## src/rtl/pipe_ctrl.sv

```systemverilog
// pipe_ctrl: sequencing controller for a 5-stage in-order core.
// Owns the fetch PC. Each cycle it decides whether decode issues, stalls or is flushed.
// A three-entry scoreboard (EX/MEM/WB) tracks in-flight destination registers and stalls
// decode on read-after-write hazards. A taken branch/jump reported from EX redirects fetch.
//
// Ports
//   clk, rst                 clock, synchronous active-high reset
//   dec_valid                decode holds a valid instruction
//   dec_rs1_v/dec_rs1        rs1 source enable and index
//   dec_rs2_v/dec_rs2        rs2 source enable and index
//   dec_rd_v/dec_rd          destination enable and index
//   redirect_v/redirect_pc   taken control transfer from EX and its target
//   pc                       registered fetch address
//   fetch_en                 fetch->decode register may load
//   issue_v                  decode->exec register loads a real instruction
//   flush                    clear fetch->decode and decode->exec valids
//   stall                    RAW hazard this cycle
//   stall_cnt                saturating count of stall cycles
module pipe_ctrl #(
  parameter logic [31:0] RESET_PC  = 32'h0,
  parameter bit          WB_BYPASS = 1'b0,
  parameter int unsigned CNT_W     = 16
) (
  input  logic             clk,
  input  logic             rst,
  input  logic             dec_valid,
  input  logic             dec_rs1_v,
  input  logic [4:0]       dec_rs1,
  input  logic             dec_rs2_v,
  input  logic [4:0]       dec_rs2,
  input  logic             dec_rd_v,
  input  logic [4:0]       dec_rd,
  input  logic             redirect_v,
  input  logic [31:0]      redirect_pc,
  output logic [31:0]      pc,
  output logic             fetch_en,
  output logic             issue_v,
  output logic             flush,
  output logic             stall,
  output logic [CNT_W-1:0] stall_cnt
);

  logic [31:0]      pc_q, pc_d;
  logic [CNT_W-1:0] cnt_q, cnt_d;
  logic             ex_v_q, mem_v_q, wb_v_q;
  logic [4:0]       ex_rd_q, mem_rd_q, wb_rd_q;
  logic             ex_v_d;
  logic             rs1_hit, rs2_hit;

  // With a write-first regfile the WB writer is visible to decode, so WB cannot hazard.
  assign rs1_hit = dec_rs1_v && (dec_rs1 != 5'd0) &&
                   ((ex_v_q && (ex_rd_q == dec_rs1)) ||
                    (mem_v_q && (mem_rd_q == dec_rs1)) ||
                    (!WB_BYPASS && wb_v_q && (wb_rd_q == dec_rs1)));
  assign rs2_hit = dec_rs2_v && (dec_rs2 != 5'd0) &&
                   ((ex_v_q && (ex_rd_q == dec_rs2)) ||
                    (mem_v_q && (mem_rd_q == dec_rs2)) ||
                    (!WB_BYPASS && wb_v_q && (wb_rd_q == dec_rs2)));

  // A redirect squashes the younger instruction in decode, so it also masks its hazard.
  assign stall     = dec_valid && !redirect_v && (rs1_hit || rs2_hit);
  assign issue_v   = dec_valid && !stall && !redirect_v;
  assign fetch_en  = !stall;
  assign flush     = redirect_v;
  assign pc        = pc_q;
  assign stall_cnt = cnt_q;

  // x0 writes are not tracked: they can never produce a hazard.
  assign ex_v_d = issue_v && dec_rd_v && (dec_rd != 5'd0);

  always_comb begin
    pc_d = pc_q + 32'd4;
    if (redirect_v) begin
      pc_d = redirect_pc;
    end else if (stall) begin
      pc_d = pc_q;
    end
  end

  always_comb begin
    cnt_d = cnt_q;
    if (stall && (cnt_q != {CNT_W{1'b1}})) begin
      cnt_d = cnt_q + CNT_W'(1);
    end
  end

  always_ff @(posedge clk) begin
    if (rst) begin
      pc_q     <= RESET_PC;
      cnt_q    <= '0;
      ex_v_q   <= 1'b0;
      mem_v_q  <= 1'b0;
      wb_v_q   <= 1'b0;
      ex_rd_q  <= 5'd0;
      mem_rd_q <= 5'd0;
      wb_rd_q  <= 5'd0;
    end else begin
      pc_q     <= pc_d;
      cnt_q    <= cnt_d;
      ex_v_q   <= ex_v_d;
      ex_rd_q  <= dec_rd;
      mem_v_q  <= ex_v_q;
      mem_rd_q <= ex_rd_q;
      wb_v_q   <= mem_v_q;
      wb_rd_q  <= mem_rd_q;
    end
  end

endmodule

```

## config.mk

```make
export PLATFORM = ihp-sg13g2
export DESIGN_NAME = pipe_ctrl
export DESIGN_NICKNAME = d
export VERILOG_FILES = /design/src/rtl/pipe_ctrl.sv
export SDC_FILE = /design/constraint.sdc
export NUM_CORES = 1
export LEC_CHECK = 0
export ABC_AREA = 1
export BUFFER_PORTS_ARGS = -buffer_cell sg13g2_buf_2
export CAP_MARGIN = 40
export CORE_MARGIN = 22
export CORE_UTILIZATION = 45
export CTS_BUF_LIST = sg13g2_buf_4 sg13g2_buf_8
export DETAILED_ROUTE_END_ITERATION = 12
export PLACE_DENSITY = 0.7
export SETUP_SLACK_MARGIN = 0.2
export SLEW_MARGIN = 20
export SYNTH_ARGS = -nofsm -noshare
export SYNTH_HDL_FRONTEND = slang
export SYNTH_SLANG_ARGS = --single-unit
```

## constraint.sdc

```tcl
create_clock -name clk -period 2.46 [get_ports clk]
set_input_delay 0.492 -clock clk [delete_from_list [all_inputs] [get_ports clk]]
set_output_delay 0.492 -clock clk [all_outputs]
set_load 0.05 [all_outputs]
```

==> results of run 1 <==
==> routing by layer <==
metal	vias to the layer above	track usage	share of wire	wire, um
Metal5	-	0	0	0
Metal1	2107	-	-	-
Metal2	1760	0.215	0.57	9580
Metal3	102	0.112	0.39	6530
Metal4	0	0.000967	0.035	588
==> worst register-to-register path, stage by stage, from the launching register on <==
cell and delay, ns:
dfrbpq_2 0.20, nand3_1 0.12, nor3_2 0.12, nand4_1 0.17, buf_1 0.11, buf_1 0.07, buf_1 0.07, buf_1 0.07
buf_1 0.06, buf_1 0.07, buf_2 0.07, buf_1 0.06, buf_1 0.07, buf_1 0.06, buf_1 0.06, buf_1 0.07
buf_1 0.07, buf_1 0.07, buf_1 0.07, buf_1 0.06, buf_1 0.06, buf_1 0.06, buf_1 0.06, buf_2 0.08
buf_8 0.08, nand2_2 0.03, nand3_1 0.09, a21oi_1 0.08
==> cells in the final DEF, fill, tap and decap left out, types with 17 or more instances in the layout <==
cell and instances:
buf_2 110, inv_1 77, buf_1 70, tiehi 66
dfrbpq_1 61, nor2_1 49, o21ai_1 44, nand2_1 44
a21oi_1 44, nor3_1 22, buf_8 19, nand4_1 18
nand3_1 17
==> power groups by stage <==
stage / logic, W / clock network, W / registers [W]
floorplan: 0.000105 / 0 / 0.00159
global placement: 0.000245 / 0 / 0.00154
detailed placement: 0.000248 / 0 / 0.00154
CTS: 0.000249 / 0.000843 / 0.00153
global route: 0.000280 / 0.000883 / 0.00153
finish: 0.000257 / 0.000828 / 0.00153
==> repair_timing <==
item / 4_1_cts / 5_1_grt
resized for setup: 1 / 19
endpoints found under the setup margin: 6 / 19
setup buffers: 28 / 18
hold buffers: 0 / 0
pin swaps: 5 / 15
==> metrics by stage <==
step,power (W),utilization,setup TNS (ns)
floorplan,0.00169,-,0
global placement,0.00179,0.561,0
detailed placement,0.00179,0.561,0
CTS,0.00262,0.606,0
global route,0.00270,0.621,-0.352
finish,0.00262,0.621,0
==> cells by family after synthesis <==
group	count (synthesis)	synth area share
compound gates	118	0.171
xor+xnor	16	0.0339
buf+inv	85	0.0733
flops	66	0.471
other cells	1	0.00106
simple gates	194	0.249
==> registers in the layout, indices dropped and copies added (netlist names) <==
register and cells:
pc 32, stall_cnt 16, ex_rd_q 5, mem_rd_q 5, wb_rd_q 5, ex_v_q 1
mem_v_q 1, wb_v_q 1
==> worst paths after layout <==
kind	cells after the start	slack [ns]	endpoint	from
worst min register to register	2	0.29	mem_v_q	ex_v_q
worst min-delay path	2	0.29	mem_v_q	ex_v_q
worst max-delay path	27	0.06	pc[10]	pc[3]
worst max register to register	27	0.06	pc[10]	pc[3]
==> cell type report <==
class,instances,area share
clock buffer,17,0.0423
clock inverter,14,0.00822
inverter,63,0.0370
multi-input combinational,328,0.341
sequential,66,0.350
tie,66,0.0517
timing repair buffer,183,0.170
==> flow_metrics.tcl, run 1 <==
set metrics [dict create \
    status "finished, violations left" \
    violations "max-fanout violations" \
    drv_cap 0 \
    regArea_mm2 0.00324 \
    clk_latency_ns 0.33 \
    final_cell_area_mm2 0.00927 \
    cts_tree "built" \
    fmax_ghz 0.417 \
    clock-sinks 66 \
    synth_common_cells "dfrbpq_1, inv_1, nor2_1" \
    synth_warnings 1 \
    dp_worst_setup_slack_ns 0.0956 \
    initial_utilization 0.460 \
    synth.largest_area_cell "dfrbpq_1" \
    cts_buffers 17 \
    clkTransAtPathRegs_ns 0.03 \
    timing.final.ws_setup_ns 0.0634 \
    drc 0 \
    syn_avg_cell_area_um2 14.3 \
    synth_top_area_frac 0.471 \
    cts_htree_levels 4 \
    die_w_um 167 \
    hold_viol 0 \
    slew-limit-headroom 0.925 \
    antenna_found_initial 0 \
    core_area_mm2 0.0149 \
    grt_start_max_net_pins 17 \
    grt_setup_unrepaired "true" \
    clkPwrFrac 0.317 \
    place_inst 660 \
    p_comb_frac 0.098 \
    drv_fanout 1 \
    path_buf_inv 21 \
    setup_viol 0 \
    vias_per_cell 5.39 \
    grt_pass1_vias 3954 \
    cp_common_cell "buf_1" \
    ys_ff_latch 66 \
    swShare 0.198 \
    n_antenna_cell 0 \
    dp_hpwl_um 13000 \
    dr.first_iter.drc_count 198 \
    p_switching_w 0.000519 \
    hold_path_class "flip-flop to flip-flop" \
    die_h_um 167 \
    worstPathArrival_ns 2.60 \
    skew_ns 0.00424 \
    ys_types 25 \
    io_buffer_count 105 \
    intPower_w 0.00210 \
    crit_family "buffers and inverters" \
    antenna_left 0 \
    dpl_cell_area_mm2 0.00837 \
    seq_power_share 0.585 \
    start_kind "flip-flop" \
    drive_gt1_frac 0.210 \
    power_density_mw_per_mm2 282 \
    period_share 0.974 \
    critPathMaxFanout 4 \
    syn_area_mm2 0.00686 \
    syn_inst 480 \
    dr.pass1.iters 4 \
    syn_to_final_growth_pct 35.1 \
    nNetsFinal 779 \
    ys.flop_type "dfrbpq_1" \
    multi_input_area_mm2 0.00316 \
    vdd_drop_max_v 0.00428 \
    grt_overflow 0 \
    fin_cells 737 \
    dieArea_mm2 0.0280 \
    vias 3969 \
    p_leak_nw 397 \
    nFillCells 830 \
    slowest_delay_ns 0.20 \
    crit_type "flip-flop to flip-flop" \
    crit_slowest_cell "dfrbpq_2" \
    yosysMostFrequentCell "dfrbpq_1" \
    worstMarginPinSlew_ns 0.187 \
    yosysSeqAreaShare 0.471 \
    synth_area_leaders "dfrbpq_1, a21oi_1, o21ai_1, nor2_1, inv_1" \
    cts_root_buf "buf_4" \
    rows 32 \
    well_tap_count 0 \
    drv_slew 0 \
    globalRouteTotalUtil 0.0788 \
    cp.required_ns 2.66 \
    wl_per_cell_um 22.7 \
    grt_first_pass_wirelength_um 25300 \
    end_kind "flip-flop" \
    min_period_ns 2.40 \
    io_pins 106 \
    hold_slack_ns 0.293 \
    clockBufferDepth 2 \
    routabilityCongestion 0.553 \
    totalWireLength_um 16700 \
]
Power figures use the tool's default switching activity.
==> run 2, diff against run 1 <==
- CORE_MARGIN: 22 -> not set
- PLACE_DENSITY: 0.7 -> 0.78
==> flow_metrics.tcl, run 2 (synthesized netlist as in run 1, its figures left out) <==
set metrics [dict create \
    status "finished, violations left" \
    violations "max-fanout violations" \
    regArea_mm2 0.00324 \
    dieArea_mm2 0.0251 \
    fmax_ghz 0.413 \
    cp.required_ns 2.66 \
    critPathMaxFanout 5 \
    clkTransAtPathRegs_ns 0.03 \
    skew_ns 0.00601 \
    worstReg2RegEnd "pc[19]" \
    worstHoldStart "ex_v_q" \
    finalPower_w 0.00262 \
    antenna_left 0 \
    reg2reg_from "pc[3]" \
    routabilityCongestion 0.526 \
    clock-sinks 66 \
    seq_power_share 0.585 \
    nNetsFinal 778 \
    largest_reg_flops 32 \
    rows 32 \
    drive_gt1_frac 0.211 \
    io_buffer_count 105 \
    clockBufferDepth 2 \
    p_comb_frac 0.100 \
    nFillCells 821 \
    clk_latency_ns 0.33 \
    setup_viol 0 \
    drv_fanout 1 \
    grt_start_max_net_pins 17 \
    p_leak_nw 393 \
    end_kind "flip-flop" \
    power_density_mw_per_mm2 283 \
    grt-busiest-layer "Metal2" \
    grt_use_metal2 0.244 \
    hold_slack_ns 0.302 \
    cts_tree "built" \
    totalWireLength_um 16900 \
    drv_cap 0 \
    core_area_mm2 0.0149 \
    setup-tns-final_ns 0 \
    r2r_setup_slack_ns 0.04 \
    antenna_found_initial 0 \
    dr.pass1.iters 5 \
    period_share 0.985 \
    r2r_cells 22 \
    hold_path_class "flip-flop to flip-flop" \
    die_h_um 158 \
    slew-limit-headroom 0.912 \
    vias_per_cell 5.67 \
    io_pins 106 \
    initial_utilization 0.462 \
    wl_per_cell_um 22.9 \
    cts_htree_levels 4 \
    well_tap_count 0 \
    grt_setup_unrepaired "true" \
    start_kind "flip-flop" \
    grt_first_pass_wirelength_um 25600 \
    final_common_cell "buf_2" \
    grt_use_metal4 0.00394 \
    multi_input_area_mm2 0.00318 \
    globalRouteTotalUtil 0.0882 \
    most-common-layout-cells "buf_2, inv_1, buf_1" \
    crit_type "flip-flop to flip-flop" \
    die_w_um 158 \
    intPower_w 0.00210 \
    vias 4173 \
    vdd_drop_max_v 0.00346 \
    cts_root_buf "buf_4" \
    grt_pass1_vias 3910 \
    dr.first_iter.drc_count 247 \
    grt_overflow 0 \
    hold_viol 0 \
    min_period_ns 2.42 \
    hold_path_end "mem_v_q" \
    swShare 0.198 \
    p_switching_w 0.000519 \
    drv_slew 0 \
    dp_hpwl_um 13000 \
    hold_depth 2 \
    syn_to_final_growth_pct 34.9 \
    worstMarginPinSlew_ns 0.219 \
    drc 0 \
    gr-usage-metal3 0.121 \
    worstPathArrival_ns 2.63 \
    cts_buffers 17 \
    clkPwrFrac 0.315 \
    n_antenna_cell 0 \
]
[run 2: changes by cell type in the layout (fill, tap and decap cells not counted), moves of 2 or more]
cell,previous run,this run
nand2_2,3,6
nand2_1,44,41
buf_1,70,72
buf_8,19,17
buf_2,110,108
[run 2: per-layer routing]
metal	vias to the layer above	routed length [um]	share of wire
Metal5	-	24	0.0014
Metal1	2110	-	-
Metal2	1869	9270	0.55
Metal4	4	1260	0.075
Metal3	190	6330	0.37
[run 2: power groups by stage]
stage | combinational [W] | sequential [W] | clock [W]
after floorplan | 0.000105 | 0.00159 | 0
after global placement | 0.000242 | 0.00154 | 0
after detailed placement | 0.000248 | 0.00154 | 0
after CTS | 0.000250 | 0.00153 | 0.000839
after global routing | 0.000284 | 0.00153 | 0.000887
final | 0.000261 | 0.00153 | 0.000825
[run 2: per-stage QoR]
step	instance area, um2	utilization	setup slack [ns]	instances
after floorplan	7340	-	0.221	545
after global placement	8360	0.562	0.161	659
after detailed placement	8360	0.562	0.0248	659
after CTS	9020	0.607	0.190	712
after global routing	9250	0.623	-0.146	736
final	9250	0.623	0.0371	736
[run 2: final cells by class]
| class | instances | area share |
|---|---|---|
| multi-input cells | 328 | 0.344 |
| clock inverters | 14 | 0.00824 |
| flip-flops and latches | 66 | 0.350 |
| clock buffers | 17 | 0.0424 |
| tie cells | 66 | 0.0518 |
| inverters | 63 | 0.0373 |
| repair buffers | 182 | 0.166 |
[run 2: critical path, cell delays in order, from the launching register on]
cell      delay, ns
dfrbpq_2       0.21
nand2_2        0.07
nor3_2         0.13
nand4_1        0.18
nor3_2         0.15
nand4_1        0.18
nor3_2         0.15
nand4_1        0.18
buf_1          0.11
buf_1          0.07
buf_1          0.07
buf_1          0.07
buf_1          0.06
buf_1          0.06
buf_1          0.06
buf_1          0.06
buf_1          0.07
buf_1          0.08
buf_2          0.08
nand2_2        0.04
nand2_2        0.04
a21o_1         0.11
a21oi_2        0.05
[run 2: worst max-delay path by stage]
stage,start,to,cells past startpoint
floorplan,pc[6],pc[29],14
global placement,dec_rs2[3],stall_cnt[10],18
detailed placement,pc[4],pc[29],14
CTS,pc[4],pc[29],14
global route,pc[3],pc[29],16
finish,pc[3],pc[19],22
[run 2: repair_timing]
action                                 in CTS  in global routing
gates resized for setup                     5                 15
setup endpoints to repair                   7                 22
endpoints found under the hold margin       0                  0
hold buffers                                0                  0
pin swaps                                   6                 17
setup buffers                              22                 24
==> run 3, diff against run 2 <==
--- a/config.mk
+++ b/config.mk
@@ -13,2 +13,3 @@
 export DETAILED_ROUTE_END_ITERATION = 12
+export MAX_ROUTING_LAYER = Metal4
 export PLACE_DENSITY = 0.78
--- a/constraint.sdc
+++ b/constraint.sdc
@@ -3,2 +3,2 @@
 set_output_delay 0.492 -clock clk [all_outputs]
-set_load 0.05 [all_outputs]
+set_load 0.1 [all_outputs]
==> flow_metrics.tcl, run 3 (synthesized netlist as in run 1, its figures left out) <==
set metrics [dict create \
    dr.first_iter.drc_count 249 \
    vdd_drop_max_v 0.00652 \
    slew-limit-headroom 0.910 \
    routabilityCongestion 0.651 \
    fin_util 0.628 \
    syn_to_final_growth_pct 36.0 \
    cts_root_buf "buf_4" \
    io_buffer_count 105 \
    crit_chain "nand2_2, nor3_2, nand4_1, nor3_2, nand4_1, nor3_2, nand4_1, nor3_2, nand3_1, nor3_2, nand3_1, nor3_2, nand2_1, nand2_1, nand3_1, a21oi_1" \
    most-common-layout-cells "buf_2, inv_1, buf_1" \
    start_kind "flip-flop" \
    dp_worst_setup_slack_ns 0.0679 \
    drive_gt1_frac 0.219 \
    grt_first_pass_wirelength_um 25500 \
    finalPower_w 0.00269 \
    die_h_um 158 \
    critPathMaxFanout 4 \
    core_area_mm2 0.0149 \
    well_tap_count 0 \
    vias_per_cell 5.59 \
    grt_pass1_vias 3884 \
    min_period_ns 2.42 \
    clk_latency_ns 0.34 \
    globalRouteTotalUtil 0.122 \
    dr.pass1.iters 4 \
    totalWireLength_um 16900 \
    fmax_ghz 0.413 \
    die_w_um 158 \
    status "finished, violations left" \
    violations "max-fanout violations" \
    cp_common_cell "nor3_2" \
    drv_fanout 1 \
    p_leak_nw 392 \
    wl_metal3_um 6410 \
    wl_metal2_um 9390 \
    dieArea_mm2 0.0251 \
    metal4_length_um 1070 \
    cts_htree_levels 4 \
    worstPathArrival_ns 2.63 \
    cts-hold-fix-buffers 0 \
    n_antenna_cell 0 \
    crit_type "flip-flop to flip-flop" \
    worstMarginPinSlew_ns 0.226 \
    grt_setup_unrepaired "true" \
    grt_start_max_net_pins 17 \
    io_pins 106 \
    nNetsFinal 777 \
    wl_per_cell_um 22.9 \
    slowest_delay_ns 0.20 \
    skew_ns 0.00780 \
    largest_reg_flops 32 \
    antenna_left 0 \
    crit_slowest_cell "dfrbpq_2" \
    cts_tree "built" \
    final_common_cell "buf_2" \
    clkTransAtPathRegs_ns 0.03 \
    antenna_found_initial 0 \
    hold_path_class "flip-flop to flip-flop" \
    rows 32 \
    multi_input_area_mm2 0.00318 \
    cp.required_ns 2.67 \
    hold_viol 0 \
    timing.final.ws_setup_ns 0.0385 \
    period_share 0.984 \
    drv_slew 0 \
    clock-sinks 66 \
    end_kind "flip-flop" \
    grt_overflow 0 \
    power_density_mw_per_mm2 288 \
    r2r_setup_slack_ns 0.04 \
    regArea_mm2 0.00325 \
    drc 0 \
    vias 4106 \
    initial_utilization 0.462 \
    nFillCells 811 \
    setup_viol 0 \
    drv_cap 0 \
    clockBufferDepth 2 \
    dp_hpwl_um 12800 \
    cts_buffers 17 \
]
[run 3: cell count changes in the layout (fill, tap and decap cells not counted)]
| cell | change |
|---|---|
| nand2_1 | +2 |
| buf_2 | +1 |
| dfrbpq_2 | +3 |
| nand2_2 | -2 |
| a21oi_2 | +3 |
| a21oi_1 | -3 |
| dfrbpq_1 | -3 |
| nor4_1 | +1 |
| nor4_2 | -1 |
| buf_16 | +2 |
| buf_1 | -4 |
[run 3: worst max-delay path, delay by kind of cell (launching register included)]
family | cells | cell delay [ns]
compound gates | 1 | 0.08
flops | 1 | 0.20
simple gates | 15 | 2.03
[run 3: metal layers]
layer,track usage,vias to the layer above,part of all wire
Metal1,-,2108,-
Metal2,0.240,1815,0.56
Metal3,0.120,183,0.38
Metal4,0.00519,0,0.063
Metal5,-,-,0
[run 3: where the power goes]
group,internal (W),switching [W]
clock network,0.000507,0.000325
registers,0.00150,0.0000309
logic,0.0000911,0.000231
[run 3: area by class of cell]
cell class                 instances  share of cell area
clock buffer                      17              0.0420
clock inverter                    14             0.00817
inverter                          63              0.0370
multi-input combinational        328               0.341
sequential                        66               0.348
tie                               66              0.0514
timing repair buffer             181               0.173
[run 3: final timing paths]
kind	start	endpoint	cells after the start
setup / recovery	pc[2]	pc[31]	16
hold / removal	mem_v_q	wb_v_q	2
setup reg to reg	pc[2]	pc[31]	16
hold reg to reg	mem_v_q	wb_v_q	2
[run 3: per-stage QoR]
step | hold WS [ns] | instance area [um2] | TNS [ns] | std cells
floorplan | 0.260 | 7340 | 0 | 545
global placement | 0.289 | 8440 | 0 | 660
detailed placement | 0.281 | 8440 | 0 | 660
CTS | 0.286 | 9000 | 0 | 703
global route | 0.266 | 9330 | -0.540 | 735
finish | 0.289 | 9330 | 0 | 735
[run 3: what timing repair did]
action / CTS / global route
pin swaps: 8 / 27
setup buffers: 12 / 32
setup endpoints to repair: 6 / 21
resized for setup: 1 / 23
